===== src/rtl/stream_divider_pkg.sv =====
// Shared types and constants for the stream divider: FSM state encoding,
// default operand widths and the step-counter width helper.
package stream_divider_pkg;

  localparam int DEF_DIVIDEND_W = 32;
  localparam int DEF_DIVISOR_W  = 16;

  typedef enum logic [1:0] {
    IDLE = 2'd0,
    BUSY = 2'd1,
    DONE = 2'd2
  } state_t;

  // One spare bit so the counter can hold DIVIDEND_W without wrapping.
  function automatic int cnt_width(input int w);
    return $clog2(w) + 1;
  endfunction

endpackage


===== src/rtl/stream_divider_if.sv =====
// Operand/result stream bundle for the divider: valid/ready on the input,
// valid-only on the output.
interface stream_divider_if #(
  parameter int DIVIDEND_W = 32,
  parameter int DIVISOR_W  = 16
);

  logic                  i_ready;
  logic                  i_valid;
  logic [DIVIDEND_W-1:0] i_payload_dividend;
  logic [DIVISOR_W-1:0]  i_payload_divisor;
  logic                  o_valid;
  logic [DIVIDEND_W-1:0] o_payload_quotient;
  logic [DIVISOR_W-1:0]  o_payload_remainder;
  logic                  o_payload_dbz;

  modport master (
    input  i_ready,
    output i_valid,
    output i_payload_dividend,
    output i_payload_divisor,
    input  o_valid,
    input  o_payload_quotient,
    input  o_payload_remainder,
    input  o_payload_dbz
  );

  modport slave (
    output i_ready,
    input  i_valid,
    input  i_payload_dividend,
    input  i_payload_divisor,
    output o_valid,
    output o_payload_quotient,
    output o_payload_remainder,
    output o_payload_dbz
  );

endinterface


===== src/rtl/stream_divider_div_step.sv =====
// One combinational restoring-division step: shift in the next dividend bit,
// trial-subtract the divisor and keep the difference when it did not borrow.
module div_step #(
  parameter int DIVISOR_W = 16
) (
  input  logic [DIVISOR_W:0]   rem,
  input  logic                 next_bit,
  input  logic [DIVISOR_W-1:0] divisor,
  output logic [DIVISOR_W:0]   rem_next,
  output logic                 quo_bit
);

  logic [DIVISOR_W:0]   shifted;
  logic [DIVISOR_W+1:0] trial;

  // A set rem MSB means the true shifted value exceeds any divisor, so the
  // subtraction is always valid then; the low bits of trial are still exact.
  always_comb begin
    shifted  = {rem[DIVISOR_W-1:0], next_bit};
    trial    = {1'b0, shifted} - {2'b00, divisor};
    quo_bit  = ~trial[DIVISOR_W+1] | rem[DIVISOR_W];
    rem_next = quo_bit ? trial[DIVISOR_W:0] : shifted;
  end

endmodule


===== src/rtl/stream_divider.sv =====
// Iterative unsigned divider: accepts a dividend/divisor pair, produces one
// quotient bit per cycle and emits quotient, remainder and divide-by-zero.
module stream_divider
  import stream_divider_pkg::*;
#(
  parameter int DIVIDEND_W = DEF_DIVIDEND_W,
  parameter int DIVISOR_W  = DEF_DIVISOR_W
) (
  input  logic             clk,
  input  logic             reset,
  stream_divider_if.slave  bus
);

  localparam int CNT_W = cnt_width(DIVIDEND_W);
  localparam logic [CNT_W-1:0] LAST_STEP = CNT_W'(DIVIDEND_W - 1);

  state_t                state;
  logic [CNT_W-1:0]      count;
  logic [DIVIDEND_W-1:0] quo_q;
  logic [DIVISOR_W:0]    rem_q;
  logic [DIVISOR_W-1:0]  divisor_q;
  logic                  dbz_q;

  logic                  valid_q;
  logic [DIVIDEND_W-1:0] quotient_q;
  logic [DIVISOR_W-1:0]  remainder_q;
  logic                  dbz_out_q;

  logic [DIVISOR_W:0]    rem_next;
  logic                  quo_bit;

  div_step #(.DIVISOR_W(DIVISOR_W)) u_step (
    .rem      (rem_q),
    .next_bit (quo_q[DIVIDEND_W-1]),
    .divisor  (divisor_q),
    .rem_next (rem_next),
    .quo_bit  (quo_bit)
  );

  always_ff @(posedge clk) begin
    if (reset) begin
      state       <= IDLE;
      count       <= '0;
      quo_q       <= '0;
      rem_q       <= '0;
      divisor_q   <= '0;
      dbz_q       <= 1'b0;
      valid_q     <= 1'b0;
      quotient_q  <= '0;
      remainder_q <= '0;
      dbz_out_q   <= 1'b0;
    end else begin
      case (state)
        IDLE: begin
          valid_q <= 1'b0;
          if (bus.i_valid) begin
            quo_q     <= bus.i_payload_dividend;
            divisor_q <= bus.i_payload_divisor;
            rem_q     <= '0;
            count     <= '0;
            dbz_q     <= (bus.i_payload_divisor == '0);
            state     <= BUSY;
          end
        end
        BUSY: begin
          quo_q <= {quo_q[DIVIDEND_W-2:0], quo_bit};
          rem_q <= rem_next;
          count <= count + 1'b1;
          // Result registers load on the last step so they change only on DONE entry.
          if (count == LAST_STEP) begin
            state       <= DONE;
            valid_q     <= 1'b1;
            quotient_q  <= {quo_q[DIVIDEND_W-2:0], quo_bit};
            remainder_q <= rem_next[DIVISOR_W-1:0];
            dbz_out_q   <= dbz_q;
          end
        end
        DONE: begin
          valid_q <= 1'b0;
          state   <= IDLE;
        end
        default: begin
          valid_q <= 1'b0;
          state   <= IDLE;
        end
      endcase
    end
  end

  assign bus.i_ready             = (state == IDLE);
  assign bus.o_valid             = valid_q;
  assign bus.o_payload_quotient  = quotient_q;
  assign bus.o_payload_remainder = remainder_q;
  assign bus.o_payload_dbz       = dbz_out_q;

endmodule


===== src/flat_wrapper.sv =====
// flat-port wrapper written by rule: the top's interface ports become plain ports
module stream_divider_flat import stream_divider_pkg::*;
#(
  parameter int DIVIDEND_W = DEF_DIVIDEND_W,
  parameter int DIVISOR_W  = DEF_DIVISOR_W
)
  (clk, reset, bus_i_ready, bus_i_valid, bus_i_payload_dividend, bus_i_payload_divisor, bus_o_valid, bus_o_payload_quotient, bus_o_payload_remainder, bus_o_payload_dbz);
  stream_divider_if #(.DIVIDEND_W(DIVIDEND_W), .DIVISOR_W(DIVISOR_W)) bus_i ();
  input  logic clk;
  input  logic reset;
  output wire logic [$bits(bus_i.i_ready)-1:0] bus_i_ready;
  input wire logic [$bits(bus_i.i_valid)-1:0] bus_i_valid;
  input wire logic [$bits(bus_i.i_payload_dividend)-1:0] bus_i_payload_dividend;
  input wire logic [$bits(bus_i.i_payload_divisor)-1:0] bus_i_payload_divisor;
  output wire logic [$bits(bus_i.o_valid)-1:0] bus_o_valid;
  output wire logic [$bits(bus_i.o_payload_quotient)-1:0] bus_o_payload_quotient;
  output wire logic [$bits(bus_i.o_payload_remainder)-1:0] bus_o_payload_remainder;
  output wire logic [$bits(bus_i.o_payload_dbz)-1:0] bus_o_payload_dbz;
  assign bus_i_ready = bus_i.i_ready;
  assign bus_i.i_valid = bus_i_valid;
  assign bus_i.i_payload_dividend = bus_i_payload_dividend;
  assign bus_i.i_payload_divisor = bus_i_payload_divisor;
  assign bus_o_valid = bus_i.o_valid;
  assign bus_o_payload_quotient = bus_i.o_payload_quotient;
  assign bus_o_payload_remainder = bus_i.o_payload_remainder;
  assign bus_o_payload_dbz = bus_i.o_payload_dbz;
  stream_divider #(.DIVIDEND_W(DIVIDEND_W), .DIVISOR_W(DIVISOR_W)) u_core (.clk(clk), .reset(reset), .bus(bus_i));
endmodule

===== config.mk =====
export PLATFORM = ihp-sg13g2
export DESIGN_NAME = stream_divider_flat
export DESIGN_NICKNAME = d
export VERILOG_FILES = /design/src/rtl/stream_divider_pkg.sv /design/src/rtl/stream_divider_if.sv /design/src/rtl/stream_divider_div_step.sv /design/src/rtl/stream_divider.sv /design/src/flat_wrapper.sv
export SDC_FILE = /design/constraint.sdc
export NUM_CORES = 1
export LEC_CHECK = 0
export ABC_AREA = 1
export BUFFER_PORTS_ARGS = -buffer_cell sg13g2_buf_4
export CAP_MARGIN = 10
export CORE_MARGIN = 25
export CORE_UTILIZATION = 45
export CTS_BUF_LIST = sg13g2_buf_8
export CTS_CLUSTER_SIZE = 4
export DETAILED_ROUTE_END_ITERATION = 6
export GPL_TIMING_DRIVEN = 0
export PLACE_DENSITY_LB_ADDON = 0.25
export SYNTH_ARGS = -nofsm -noshare
export SYNTH_HDL_FRONTEND = slang
export SYNTH_SLANG_ARGS = --single-unit

===== constraint.sdc =====
create_clock -name clk -period 1.76 [get_ports clk]
set_input_delay 0 -clock clk [delete_from_list [all_inputs] [get_ports clk]]
set_output_delay 0 -clock clk [all_outputs]
set_load 0.05 [all_outputs]

===== ihp-sg13g2_excerpts/config.mk =====
# Excerpt of ihp-sg13g2/config.mk
# The design's config.mk overrides what is set with ?=.
export DONT_USE_CELLS += \
sg13g2_lgcp_1 \
sg13g2_sighold \
sg13g2_slgcp_1 \
sg13g2_dfrbp_2
export MIN_ROUTING_LAYER    ?= Metal2
export MAX_ROUTING_LAYER    ?= Metal5

===== ihp-sg13g2_excerpts/tech.lef =====
# Excerpt of ihp-sg13g2/lef/sg13g2_tech.lef
LAYER Metal1
  TYPE ROUTING ;
  DIRECTION HORIZONTAL ;
  PITCH 0.42 ;
  WIDTH 0.16 ;
END Metal1
LAYER Metal2
  TYPE ROUTING ;
  DIRECTION VERTICAL ;
  PITCH 0.48 ;
  WIDTH 0.20 ;
END Metal2
LAYER Metal3
  TYPE ROUTING ;
  DIRECTION HORIZONTAL ;
  PITCH 0.42 ;
  WIDTH 0.20 ;
END Metal3
LAYER Metal4
  TYPE ROUTING ;
  DIRECTION VERTICAL ;
  PITCH 0.48 ;
  WIDTH 0.20 ;
END Metal4
LAYER Metal5
  TYPE ROUTING ;
  DIRECTION HORIZONTAL ;
  PITCH 0.42 ;
  WIDTH 0.20 ;
END Metal5
# Excerpt of ihp-sg13g2/lef/sg13g2_stdcell.lef
SITE CoreSite
  CLASS CORE ;
  SIZE 0.48 BY 3.78 ;
END CoreSite

===== ihp-sg13g2_excerpts/setRC.tcl =====
# Excerpt of ihp-sg13g2/setRC.tcl
# kohm/um and pF/um, for estimates until the routed wires are extracted.
set_layer_rc -layer Metal2 -resistance 2.53519E-03 -capacitance 1.69121E-04
set_layer_rc -layer Metal3 -resistance 1.54329E-03 -capacitance 1.82832E-04
set_layer_rc -layer Metal4 -resistance 6.31424E-04 -capacitance 1.66454E-04
set_layer_rc -layer Metal5 -resistance 6.84051E-04 -capacitance 8.57431E-05
set_wire_rc -signal -resistance 2.07259E-03 -capacitance 1.73072E-04
set_wire_rc -clock -resistance 2.48603E-03 -capacitance 1.44812E-04

===== ihp-sg13g2_excerpts/cells.lib =====
/* Parts of the Liberty data used for synthesis and timing (excerpt, values as in the source).
   Cells: for some kinds of gate, the type with the most instances after synthesis (run 1). Some
   cells of the worst setup path after layout (run 1) are included. Some of that path's arcs have
   their delay table, with only the index points near the path's slews and loads. Further tables are
   examples, with their first few index points only. Everything else is left out. */
/* ihp-sg13g2/lib/sg13g2_stdcell_typ_1p20V_25C.lib */
library (sg13g2_stdcell_typ_1p20V_25C) {
  delay_model : table_lookup;
  capacitive_load_unit (1,pf);
  leakage_power_unit : "1pW";
  time_unit : "1ns";
  voltage_unit : "1V";
  nom_temperature : 25;
  nom_voltage : 1.2;
  operating_conditions (sg13g2_stdcell_typ_1p20V_25C) {
    process : 1;
    temperature : 25;
    voltage : 1.2;
  }
  lu_table_template (TIMING_DELAY_7x7ds1) {
    variable_1 : input_net_transition;
    variable_2 : total_output_net_capacitance;
  }
  power_lut_template (passive_POWER_7x1ds1) {
    variable_1 : input_transition_time;
  }
  cell (sg13g2_buf_16) {
    area : 45.36;
    pin (X) {
      direction : "output";
      function : "A";
      timing () {
        related_pin : "A";
        timing_sense : positive_unate;
        timing_type : combinational;
        cell_rise (TIMING_DELAY_7x7ds1) {
          index_1 ("0.0186, 0.0966");
          index_2 ("0.001, 0.3744, 0.624");
          values ( \
            "0.0559696, 0.129942, 0.174003", \
            "0.09361, 0.168776, 0.212744" \
          );
        }
      }
    }
    pin (A) {
      direction : "input";
      capacitance : 0.0170499;
    }
  }
  cell (sg13g2_dfrbpq_1) {
    area : 48.9888;
    cell_leakage_power : 510.516;
    pin (Q) {
      direction : "output";
      function : "IQ";
      timing () {
        related_pin : "CLK";
        timing_sense : non_unate;
        timing_type : rising_edge;
        cell_fall (TIMING_DELAY_7x7ds1) {
          index_1 ("0.0186, 0.0966");
          index_2 ("0.001, 0.0234");
          values ( \
            "0.154285, 0.209118", \
            "0.191894, 0.246853" \
          );
        }
      }
    }
    pin (CLK) {
      direction : "input";
      capacitance : 0.00276968;
      internal_power () {
        rise_power (passive_POWER_7x1ds1) {
          index_1 ("0.0186, 0.0966");
          values ( \
            "0.0110468, 0.0106605" \
          );
        }
      }
    }
    pin (D) {
      direction : "input";
      capacitance : 0.00141962;
    }
    pin (RESET_B) {
      direction : "input";
      capacitance : 0.00508666;
    }
    ff (IQ,IQN) {
      clear : "RESET_B'";
      clocked_on : "CLK";
      next_state : "D";
    }
  }
  cell (sg13g2_nand2_1) {
    area : 7.2576;
    cell_leakage_power : 81.2456;
    pin (Y) {
      direction : "output";
      function : "!(A*B)";
    }
    pin (A) {
      direction : "input";
      capacitance : 0.00288593;
    }
    pin (B) {
      direction : "input";
      capacitance : 0.00297812;
    }
  }
  cell (sg13g2_nand2_2) {
    area : 10.8864;
    pin (Y) {
      direction : "output";
      function : "!(A*B)";
      timing () {
        related_pin : "A";
        timing_sense : negative_unate;
        timing_type : combinational;
        cell_rise (TIMING_DELAY_7x7ds1) {
          index_1 ("0.0186, 0.0966, 0.174");
          index_2 ("0.001, 0.0468");
          values ( \
            "0.0204448, 0.0866931", \
            "0.0389719, 0.129352", \
            "0.0479238, 0.162963" \
          );
        }
      }
    }
    pin (A) {
      direction : "input";
      capacitance : 0.00559162;
    }
    pin (B) {
      direction : "input";
      capacitance : 0.00571313;
    }
  }
  cell (sg13g2_o21ai_1) {
    area : 9.072;
    cell_leakage_power : 126.64;
    pin (Y) {
      direction : "output";
      function : "!((A1+A2)*B1)";
      timing () {
        related_pin : "A1";
        timing_sense : negative_unate;
        timing_type : combinational;
        cell_rise (TIMING_DELAY_7x7ds1) {
          index_1 ("0.0186, 0.0966, 0.174");
          index_2 ("0.001, 0.0234");
          values ( \
            "0.0668415, 0.223627", \
            "0.0953483, 0.256032", \
            "0.113884, 0.283765" \
          );
        }
      }
    }
    pin (A1) {
      direction : "input";
      capacitance : 0.00337155;
    }
    pin (A2) {
      direction : "input";
      capacitance : 0.0033406;
    }
    pin (B1) {
      direction : "input";
      capacitance : 0.00320963;
    }
  }
}

# --- Use of the excerpt's cells after synthesis (run 1) ---
synth_cell_usage:
  columns: ["cell", "count", "total_area_um2"]
  rows:
  - ["o21ai_1", 136, 1233.8]
  - ["dfrbpq_1", 124, 6074.6]
  - ["nand2_1", 101, 733.0]
  - ["nand2_2", 12, 130.6]
  - ["buf_16", 1, 45.4]
  - ["other types (23)", 345, 2935.5]
  - ["all cells", 719, 11152.9]

# --- Slew, load and delay along the final worst setup path (run 1) ---
# With extracted wires. A load is pins plus wire; the timer also models wire resistance, so a delay can differ from the table's value at that load.
layout_path_start:
  path_kind: "reg2reg"
  launch_clk_at_ns: 0.3000
layout_arcs:
  columns: ["cell", "arc", "edges", "wire_delay_in_ns", "input_transition_ns", "output_load_pF", "arc_delay_ns", "out_arrival_ns"]
  rows:
  - ["dfrbpq_1", "CLK to Q", "rise to fall", 0.0000, 0.0244, 0.0095, 0.1778, 0.4778]
  - ["inv_2", "A to Y", "fall to rise", 0.0001, 0.0378, 0.0146, 0.0434, 0.5213]
  - ["nor2_2", "B to Y", "rise to fall", 0.0002, 0.0389, 0.0081, 0.0352, 0.5566]
  - ["o21ai_1", "A1 to Y", "fall to rise", 0.0001, 0.0298, 0.0165, 0.1796, 0.7363]
  - ["nand2_2", "A to Y", "rise to fall", 0.0003, 0.1907, 0.0135, 0.1029, 0.8395]
  - ["nand2_2", "A to Y", "fall to rise", 0.0002, 0.0766, 0.0143, 0.0586, 0.8983]
  - ["nand2_2", "A to Y", "rise to fall", 0.0002, 0.0478, 0.0105, 0.0580, 0.9564]
  - ["nand3_1", "A to Y", "fall to rise", 0.0001, 0.0603, 0.0101, 0.0683, 1.0249]
  - ["nand3_1", "A to Y", "rise to fall", 0.0001, 0.0651, 0.0108, 0.1215, 1.1465]
  - ["nand2_2", "A to Y", "fall to rise", 0.0001, 0.1133, 0.0112, 0.0622, 1.2088]
  - ["nand3_1", "A to Y", "rise to fall", 0.0002, 0.0484, 0.0061, 0.0855, 1.2946]
  - ["buf_1", "A to X", "fall to fall", 0.0000, 0.0824, 0.0098, 0.1015, 1.3961]
  - ["[3 not listed]", null, null, null, null, null, null, null]
  - ["nand3_1", "A to Y", "rise to fall", 0.0000, 0.0449, 0.0156, 0.1435, 1.7608]
  - ["nand2_2", "A to Y", "fall to rise", 0.0001, 0.1516, 0.0084, 0.0627, 1.8236]
  - ["nand3_1", "A to Y", "rise to fall", 0.0001, 0.0497, 0.0117, 0.1210, 1.9447]
  - ["nand2_2", "A to Y", "fall to rise", 0.0001, 0.1202, 0.0087, 0.0582, 2.0030]
  - ["nand3_1", "A to Y", "rise to fall", 0.0001, 0.0454, 0.0094, 0.1052, 2.1083]
  - ["nand3_1", "A to Y", "fall to rise", 0.0001, 0.1037, 0.0094, 0.0823, 2.1906]
  - ["buf_8", "A to X", "rise to rise", 0.0001, 0.0661, 0.0600, 0.1019, 2.2926]
  - ["buf_16", "A to X", "rise to rise", 0.0006, 0.0431, 0.0340, 0.0742, 2.3674]
  - ["buf_16", "A to X", "rise to rise", 0.0007, 0.0232, 0.0623, 0.0700, 2.4381]
  - ["nor2_1", "B to Y", "rise to fall", 0.0005, 0.0286, 0.0069, 0.0391, 2.4777]
  - ["nand2b_1", "A_N to Y", "fall to fall", 0.0001, 0.0492, 0.0106, 0.1163, 2.5941]
  - ["a21oi_2", "A1 to Y", "fall to rise", 0.0002, 0.0748, 0.0082, 0.0828, 2.6770]
layout_capture:
  t_arrival_ns: 2.6771
  required_time_ns: 1.9313
  setup_slack_ns: -0.7458

==> flow_summary.yaml, run 1 <==
drt:
  routedWlPerCell_um: 24.4
  ant_nets: 0
  vias_per_cell: 5.32
  drt-initial-drc-count: 488
  dr.pass1.iters: 5
  drcViolationCount: 0
  wl_um: 29500
  num_vias: 6436
critical_path:
  cp_data_arrival_time_ns: 2.68
  crit_type: "flip-flop to flip-flop"
  r2r_slack_ns: -0.75
  reg2reg_to: "u_core.bus.o_payload_remainder[15]"
  crit_fanout: 8
  crit_path_start_kind: "flip-flop"
  rr_startpoint: "u_core.divisor_q[1]"
  endpoint_kind: "flip-flop"
  reg2regPathDepth: 26
  critical_path_required_ns: 1.93
final_layout:
  fin_nets: 1256
  final_cells: 1209
  post-route-util: 0.700
  area_delta_synth_final_pct: 52.6
  drive_above_1_share: 0.178
  final_area_um2: 17000
  n_antenna_cell: 0
timing:
  period_share: 1.42
  setup_ws_ns: -0.746
  finalCriticalPeriod_ns: 2.51
  finalClockSkew_ns: 0.00832
  drv_slew: 0
  setup_viol: 35
  rsz0062_at_grt: "true"
  fin_tns_setup_ns: -24.07
  fanout_violations: 1
  max_clock_freq_mhz: 399
  slew_headroom: 0.872
  hold_viol_final: 0
  tightestPinTransition_ns: 0.320
run_status:
  violations: "fanout limit, setup timing"
  outcome: "finished, violations left"
synth:
  ys_warn_count: 1
  ys_seq_elements: 124
  syn_area_per_cell_um2: 15.5
  ys_types: 28
  ys_seq_area_frac: 0.545
  yosysMostFrequentCell: "o21ai_1"
  synth_top_area_cell: "dfrbpq_1"
  netlist_area_um2: 11200
  synth_top_area_share: 0.545
  synth_ff_type: "dfrbpq_1"
  netlist_instances: 719
  synth_area_leaders: "dfrbpq_1, o21ai_1, a21oi_1"
  synth_commonest_cells: "o21ai_1, dfrbpq_1, nand2_1"
placement:
  numPortBuffers: 100
  pre_cts_ws_ns: -0.729
  gp_congestion: 0.526
  place_inst: 979
  hpwl_um: 19900
  placed_cell_area_um2: 13800
min_path:
  hold_path_class: "primary input to flip-flop"
  hold_depth: 6
  hold_path_end: "u_core.quo_q[15]"
  min_from: "bus_i_valid"
die:
  core_region_area_um2: 24300
  dieWidth_um: 207
  nWellTaps: 0
  die-area_um2: 43000
  row_count: 41
  dieHeight_um: 207
  io_pins: 102
  start_util: 0.458
power_and_ir_drop:
  peakVddDrop_mv: 26.0
  combPwrFrac: 0.418
  power.density_nw_per_um2: 734
  power.share.clock: 0.242
  power_switching_w: 0.00349
  p_int_w: 0.00900
  switching_share: 0.279
  power.leakage_nw: 599
  seqPwrFrac: 0.340
grt:
  antenna_found_initial: 0
  grt_usage: 0.0942
  grt-ovfl-total: 0
  grt_max_degree: 17
  grt_pass1_wl_um: 45300
  grt_pass1_vias: 6578
clock_network:
  htree_levels: 5
  cts.sinks: 124
  cts_tree: "built"
  numCtsBuffers: 49
  clk_pin_slew_worst_paths_ns: 0.02
  clockBufferDepth: 3
  ctsRootBufferMaster: "buf_8"
  clk_latency_ns: 0.30
job:
  cap_violations: 0
[through the flow]
| stage | hold slack, ns | power, W |
|---|---|---|
| 5_1_grt | 0.0937 | 0.0130 |
| 3_3_place_gp | 0.216 | 0.00695 |
| 3_5_place_dp | 0.218 | 0.00708 |
| 6_report | 0.0952 | 0.0125 |
| 2_1_floorplan | 0.141 | 0.00644 |
| 4_1_cts | 0.0669 | 0.0116 |
[cell families (layout without fill, tap and decap cells)]
group / count (synthesis) / count (layout) / synth area share
AND/OR/NAND/NOR: 234 / 234 / 0.175
flip-flops: 124 / 124 / 0.545
XOR/XNOR: 16 / 16 / 0.0208
AO/OA/AOI/OAI: 225 / 225 / 0.185
other: 1 / 124 / 0.000651
buffers and inverters: 119 / 486 / 0.0742
[flip-flops by register name (all words and copies together), names as in the netlist]
name / count
u_core.bus.o_payload_quotient: 32
u_core.quo_q: 32
u_core.rem_q: 17
u_core.bus.o_payload_remainder: 16
u_core.divisor_q: 16
u_core.count: 6
u_core.state: 2
u_core.bus.o_payload_dbz: 1
u_core.bus.o_valid: 1
u_core.dbz_q: 1
[layout make-up]
cell class / count / area, um^2
flip-flops and latches: 124 / 6080
clock buffers: 49 / 1160
plain buffers: 47 / 475
multi-input cells: 475 / 4330
repair buffers: 312 / 3630
fillers: 1126 / 7310
tie cells: 124 / 900
clock inverters: 6 / 32.7
inverters: 72 / 406
[worst max path at each step]
stage	startpoint	to	slack, ns	cells after the start
final	u_core.divisor_q[1]	u_core.bus.o_payload_remainder[15]	-0.75	26
after global routing	u_core.divisor_q[1]	u_core.rem_q[10]	-0.87	25
after CTS	u_core.divisor_q[0]	u_core.bus.o_payload_remainder[0]	-0.48	25
after detailed placement	u_core.quo_q[31]	u_core.rem_q[1]	-0.73	23
after global placement	u_core.divisor_q[0]	u_core.bus.o_payload_remainder[13]	-0.43	24
after floorplan	u_core.divisor_q[0]	u_core.bus.o_payload_remainder[10]	-0.17	24
[per-layer routing]
layer   vias to the layer above  track usage  part of all wire  wire length (um)
Metal5                        -            0                 0                 0
Metal4                        0      0.00934             0.067              1990
Metal2                     2836        0.245              0.52             15400
Metal3                      263        0.136              0.41             12100
Metal1                     3337            -                 -                 -
[what timing repair did]
item,4_1_cts,5_1_grt
setup buffers,136,23
hold endpoints to repair,50,0
hold buffers,49,0
resized for setup,22,32
setup endpoints to repair,46,87
pin swaps,14,19
[power by group through the flow]
| stage | clock [W] | combinational (W) | sequential, W |
|---|---|---|---|
| final | 0.00302 | 0.00522 | 0.00425 |
| after global routing | 0.00319 | 0.00558 | 0.00426 |
| after CTS | 0.00304 | 0.00436 | 0.00424 |
| after detailed placement | 0 | 0.00280 | 0.00427 |
| after global placement | 0 | 0.00268 | 0.00426 |
| after floorplan | 0 | 0.00220 | 0.00424 |
[cells in the final DEF, fill, tap and decap left out, drive strengths merged]
cell,instances
xor2,4
xnor2,12
inv,78
a22oi,6
a21o,2
nor2,18
nor3,1
nand3,47
nand3b,1
a21oi,81
o21ai,136
tiehi,124
and2,3
nand4,1
dfrbpq,124
or4,1
nor4,3
dlygate4sd3,49
buf,359
or2,1
nor2b,1
nand2,113
nand2b,44
[worst max-delay path, stage by stage (launching register included)]
cell	delay, ns
dfrbpq_1	0.18
inv_2	0.04
nor2_2	0.04
o21ai_1	0.18
nand2_2	0.10
nand2_2	0.06
nand2_2	0.06
nand3_1	0.07
nand3_1	0.12
nand2_2	0.06
nand3_1	0.09
buf_1	0.10
nand2_2	0.04
nand3_1	0.12
nand2_2	0.06
nand3_1	0.14
nand2_2	0.06
nand3_1	0.12
nand2_2	0.06
nand3_1	0.11
nand3_1	0.08
buf_8	0.10
buf_16	0.07
buf_16	0.07
nor2_1	0.04
nand2b_1	0.12
a21oi_2	0.08
(Power assumes the default switching activity.)
==> run 2: changes to the inputs <==
- SKIP_LAST_GASP: default -> 1
==> flow_summary.yaml, run 2 (synthesized netlist as in run 1, its figures left out) <==
die:
  dieHeight_um: 207
  nWellTaps: 0
  die-area_um2: 43000
  row_count: 41
  start_util: 0.458
  io_pins: 102
  dieWidth_um: 207
  core_region_area_um2: 24300
placement:
  gp_congestion: 0.526
  hpwl_um: 19900
  pre_cts_ws_ns: -0.729
  numPortBuffers: 100
timing:
  tightestPinTransition_ns: 0.320
  slew_headroom: 0.872
  drv_slew: 0
  hold_viol_final: 0
  setup_ws_ns: -0.684
  setup_viol: 35
  finalCriticalPeriod_ns: 2.44
  max_clock_freq_mhz: 409
  rsz0062_at_grt: "true"
  fanout_violations: 1
  finalClockSkew_ns: 0.00844
  period_share: 1.39
clock_network:
  ctsRootBufferMaster: "buf_8"
  clk_pin_slew_worst_paths_ns: 0.02
  cts.sinks: 124
  numCtsBuffers: 49
  htree_levels: 5
  clk_latency_ns: 0.30
  cts_tree: "built"
  clockBufferDepth: 3
power_and_ir_drop:
  peakVddDrop_mv: 26.0
  power.leakage_nw: 599
  power.density_nw_per_um2: 733
  power_w: 0.0125
critical_path:
  cp_data_arrival_time_ns: 2.62
  critical_path_required_ns: 1.93
  crit_path_top_delay_cell: "dfrbpq_1"
  slowest_delay_ns: 0.18
  reg2regPathDepth: 26
  crit_path_start_kind: "flip-flop"
  endpoint_kind: "flip-flop"
  crit_fanout: 8
  crit_type: "flip-flop to flip-flop"
run_status:
  outcome: "finished, violations left"
  violations: "fanout limit, setup timing"
final_layout:
  fin_nets: 1256
  layout_common_cells: "buf_1, o21ai_1, tiehi"
  seq_area_um2: 6080
  n_antenna_cell: 0
  drive_above_1_share: 0.175
  area_delta_synth_final_pct: 52.4
  final_common_cell: "buf_1"
  fillers: 1129
  multi_input_area_um2: 4330
drt:
  drt-initial-drc-count: 487
  drcViolationCount: 0
  vias_per_cell: 5.33
  wl_um: 29500
  routedWlPerCell_um: 24.4
  dr.pass1.iters: 5
  ant_nets: 0
  num_vias: 6439
grt:
  grt_pass1_wl_um: 45300
  grt-ovfl-total: 0
  grt_max_degree: 17
  grt_pass1_vias: 6580
  grt_usage: 0.0942
  antenna_found_initial: 0
min_path:
  hold_path_class: "primary input to flip-flop"
  hold_depth: 6
job:
  cap_violations: 0
run 2: layout make-up:
cell class                      instances  area share
Sequential cell                       124       0.358
Multi-Input combinational cell        475       0.255
Timing Repair Buffer                  312       0.213
Clock buffer                           49      0.0680
Tie cell                              124      0.0529
Buffer                                 47      0.0280
Inverter                               72      0.0239
Clock inverter                          6     0.00192
run 2: path summary, 6_finish.rpt:
kind,from,endpoint,slack (ns)
max,u_core.divisor_q[1],u_core.bus.o_payload_remainder[15],-0.68
max reg2reg,u_core.divisor_q[1],u_core.bus.o_payload_remainder[15],-0.68
min reg2reg,u_core.count[2],u_core.count[2],0.29
min,bus_i_valid,u_core.quo_q[15],0.1
run 2: power by group:
part / switching (W) / internal [W]
sequential: 0.000100 / 0.00415
combinational: 0.00240 / 0.00278
clock: 0.000982 / 0.00204
run 2: metrics by stage:
stage / hold slack [ns] / std cells / utilization / TNS [ns] / instance area, um^2
floorplan: 0.141 / 842 / - / -5.30 / 12100
global placement: 0.216 / 942 / 0.556 / -13.48 / 13500
detailed placement: 0.218 / 979 / 0.567 / -24.05 / 13800
CTS: 0.0669 / 1210 / 0.693 / -15.25 / 16900
global route: 0.0937 / 1209 / 0.699 / -27.91 / 17000
finish: 0.0953 / 1209 / 0.699 / -21.94 / 17000
run 2: what timing repair did:
action / 4_1_cts / 5_1_grt
hold buffers: 49 / 0
gates resized for setup: 22 / 28
cloned: 0 / 0
pin swaps: 13 / 18
setup buffers: 136 / 23
endpoints found under the hold margin: 50 / 0
endpoints found under the setup margin: 46 / 87
run 2: critical path: cells and delay by family (launching register included):
| family | cells | cell delay (ns) |
|---|---|---|
| and+or+nand+nor | 19 | 1.50 |
| AOI/OAI and AO/OA | 2 | 0.26 |
| DFF | 1 | 0.18 |
| buffers and inverters | 5 | 0.38 |
run 2: metal layers:
| layer | track usage | routed length [um] |
|---|---|---|
| Metal4 | 0.00934 | 2130 |
| Metal5 | 0 | 0 |
| Metal3 | 0.136 | 12100 |
| Metal2 | 0.245 | 15300 |
==> run 3: changes to the inputs <==
- SYNTH_HIERARCHICAL: default -> 1
==> flow_summary.yaml, run 3 <==
synth:
  netlist_area_um2: 12400
  ys_seq_elements: 124
  ys_seq_area_frac: 0.488
  synth_top_area_cell: "dfrbpq_1"
  synth_area_leaders: "dfrbpq_1, nand2_1, nand3_1"
  synth_ff_type: "dfrbpq_1"
  synth_commonest_cells: "nand2_1, dfrbpq_1, inv_1"
  synth_top_area_share: 0.488
  yosysMostFrequentCell: "nand2_1"
  ys_warn_count: 5
  ys_types: 26
  syn_area_per_cell_um2: 14.6
  netlist_instances: 855
timing:
  hold_viol_final: 0
  rsz0062_at_grt: "true"
  finalCriticalPeriod_ns: 2.09
  fin_tns_setup_ns: -9.53
  worst_hold_slack_ns: 0.0908
  tightestPinTransition_ns: 0.269
  setup_ws_ns: -0.333
  period_share: 1.19
  setup_viol: 35
  max_clock_freq_mhz: 478
  finalClockSkew_ns: 0.00553
  slew_headroom: 0.893
  drv_slew: 0
  fanout_violations: 1
final_layout:
  area_delta_synth_final_pct: 43.2
  final_cells: 1285
  layout_common_cells: "nand2_1, tiehi, buf_1, dfrbpq_1, inv_1"
  fin_nets: 1333
  drive_above_1_share: 0.221
  final_common_cell: "nand2_1"
  n_antenna_cell: 0
job:
  cap_violations: 0
run_status:
  outcome: "finished, violations left"
  violations: "fanout limit, setup timing"
critical_path:
  crit_type: "flip-flop to flip-flop"
  cp_data_arrival_time_ns: 2.27
  critical_path_required_ns: 1.94
  crit_path_start_kind: "flip-flop"
  endpoint_kind: "flip-flop"
  crit_fanout: 8
drt:
  vias_per_cell: 5.22
  wl_um: 28300
  num_vias: 6711
  ant_nets: 0
  routedWlPerCell_um: 22.0
  drcViolationCount: 0
  drt-initial-drc-count: 298
  dr.pass1.iters: 5
grt:
  grt_max_degree: 17
  grt_usage: 0.0814
  grt_pass1_vias: 6903
  grt-ovfl-total: 0
  antenna_found_initial: 0
  grt_pass1_wl_um: 44600
placement:
  place_inst: 1126
  gp_congestion: 0.501
  numPortBuffers: 100
  hpwl_um: 21600
clock_network:
  htree_levels: 5
  numCtsBuffers: 49
  clk_latency_ns: 0.30
  ctsRootBufferMaster: "buf_8"
  cts.sinks: 124
  clk_pin_slew_worst_paths_ns: 0.02
  cts_tree: "built"
  clockBufferDepth: 3
die:
  dieWidth_um: 216
  row_count: 43
  dieHeight_um: 216
  io_pins: 102
  start_util: 0.462
  die-area_um2: 46800
  nWellTaps: 0
  core_region_area_um2: 26900
power_and_ir_drop:
  power.density_nw_per_um2: 558
  peakVddDrop_mv: 17.8
  power.leakage_nw: 707
min_path:
  hold_path_class: "primary input to flip-flop"
## run 3: cell count changes after synthesis, sizes merged, moves of 2 or more
cell | before | now
inv | 72 | 108
a21oi | 81 | 62
a22oi | 6 | 20
and2 | 3 | 0
o21ai | 136 | 54
nor2 | 18 | 55
nand4 | 1 | 4
a21o | 2 | 0
nand2 | 113 | 206
buf | 47 | 53
nand2b | 44 | 18
nand3 | 47 | 89
nor2b | 1 | 39
## run 3: metrics by stage
step / utilization / cell area [um^2] / setup slack (ns) / total power (W)
6_report: 0.662 / 17800 / -0.333 / 0.00994
5_1_grt: 0.662 / 17800 / -0.506 / 0.0104
4_1_cts: 0.658 / 17700 / -0.280 / 0.00969
3_5_place_dp: 0.563 / 15100 / -0.584 / 0.00593
3_3_place_gp: 0.550 / 14800 / -0.294 / 0.00583
2_1_floorplan: - / 13300 / -0.0377 / 0.00546
## run 3: path summary, 6_finish.rpt
| path | from | end | slack (ns) | depth (start not counted) |
|---|---|---|---|---|
| setup / recovery | u_core/divisor_q[1] | u_core/bus.o_payload_remainder[11] | -0.33 | 26 |
| hold / removal | bus_i_valid | u_core/quo_q[2] | 0.09 | 6 |
| setup reg to reg | u_core/divisor_q[1] | u_core/bus.o_payload_remainder[11] | -0.33 | 26 |
| hold reg to reg | u_core/bus.o_payload_quotient[19] | u_core/bus.o_payload_quotient[19] | 0.29 | 2 |
## run 3: area by class of cell
type / count / area, um^2
Fill cell: 1358 / 9090
Sequential cell: 124 / 6080
Multi-Input combinational cell: 569 / 5150
Timing Repair Buffer: 253 / 3200
Clock buffer: 49 / 1160
Tie cell: 124 / 900
Buffer: 53 / 693
Inverter: 108 / 626
Clock inverter: 5 / 27.2
## run 3: layer usage
metal / GRT usage / wire length, um
Metal2: 0.193 / 14400
Metal3: 0.137 / 13200
Metal4: 0.000277 / 649
Metal5: 0 / 8
## run 3: report_power, final
group / total, W / switching [W] / internal (W)
Clock: 0.00301 / 0.000969 / 0.00204
Combinational: 0.00282 / 0.00134 / 0.00148
Sequential: 0.00411 / 0.0000846 / 0.00403
Total: 0.00994 / 0.00239 / 0.00755
## run 3: worst max-delay path, stage by stage, from the launching register on
cell      delay, ns
dfrbpq_2       0.19
inv_4          0.03
nor2_2         0.06
o21ai_1        0.09
nand2_1        0.06
nand2_2        0.06
nand2_2        0.04
nand3_1        0.09
nand3_1        0.08
nand2_2        0.06
nand3_1        0.05
nand2_2        0.06
nand3_1        0.05
nand2_2        0.06
nand2_2        0.04
nand2_2        0.05
nand2_2        0.04
nand2_2        0.06
nand2_2        0.04
nand3_1        0.12
buf_8          0.13
buf_16         0.08
buf_16         0.08
o21ai_1        0.16
inv_1          0.07
nand3_1        0.05
nor2b_1        0.09
## run 3: logic make-up (layout without fill, tap and decap cells)
family / after synthesis / count (layout) / synth area share
AND/OR/NAND/NOR: 415 / 415 / 0.286
buffers and inverters: 161 / 468 / 0.100
AO/OA/AOI/OAI: 136 / 136 / 0.104
flip-flops: 124 / 124 / 0.488
XOR/XNOR: 18 / 18 / 0.0210
other: 1 / 124 / 0.000583
## run 3: repair_timing
| item | CTS | global route |
|---|---|---|
| endpoints found under the hold margin | 56 | 0 |
| pin swaps | 13 | 10 |
| resized for setup | 23 | 19 |
| endpoints found under the setup margin | 35 | 35 |
| gates cloned | 0 | 0 |
| setup buffers | 59 | 6 |
| hold buffers | 49 | 0 |
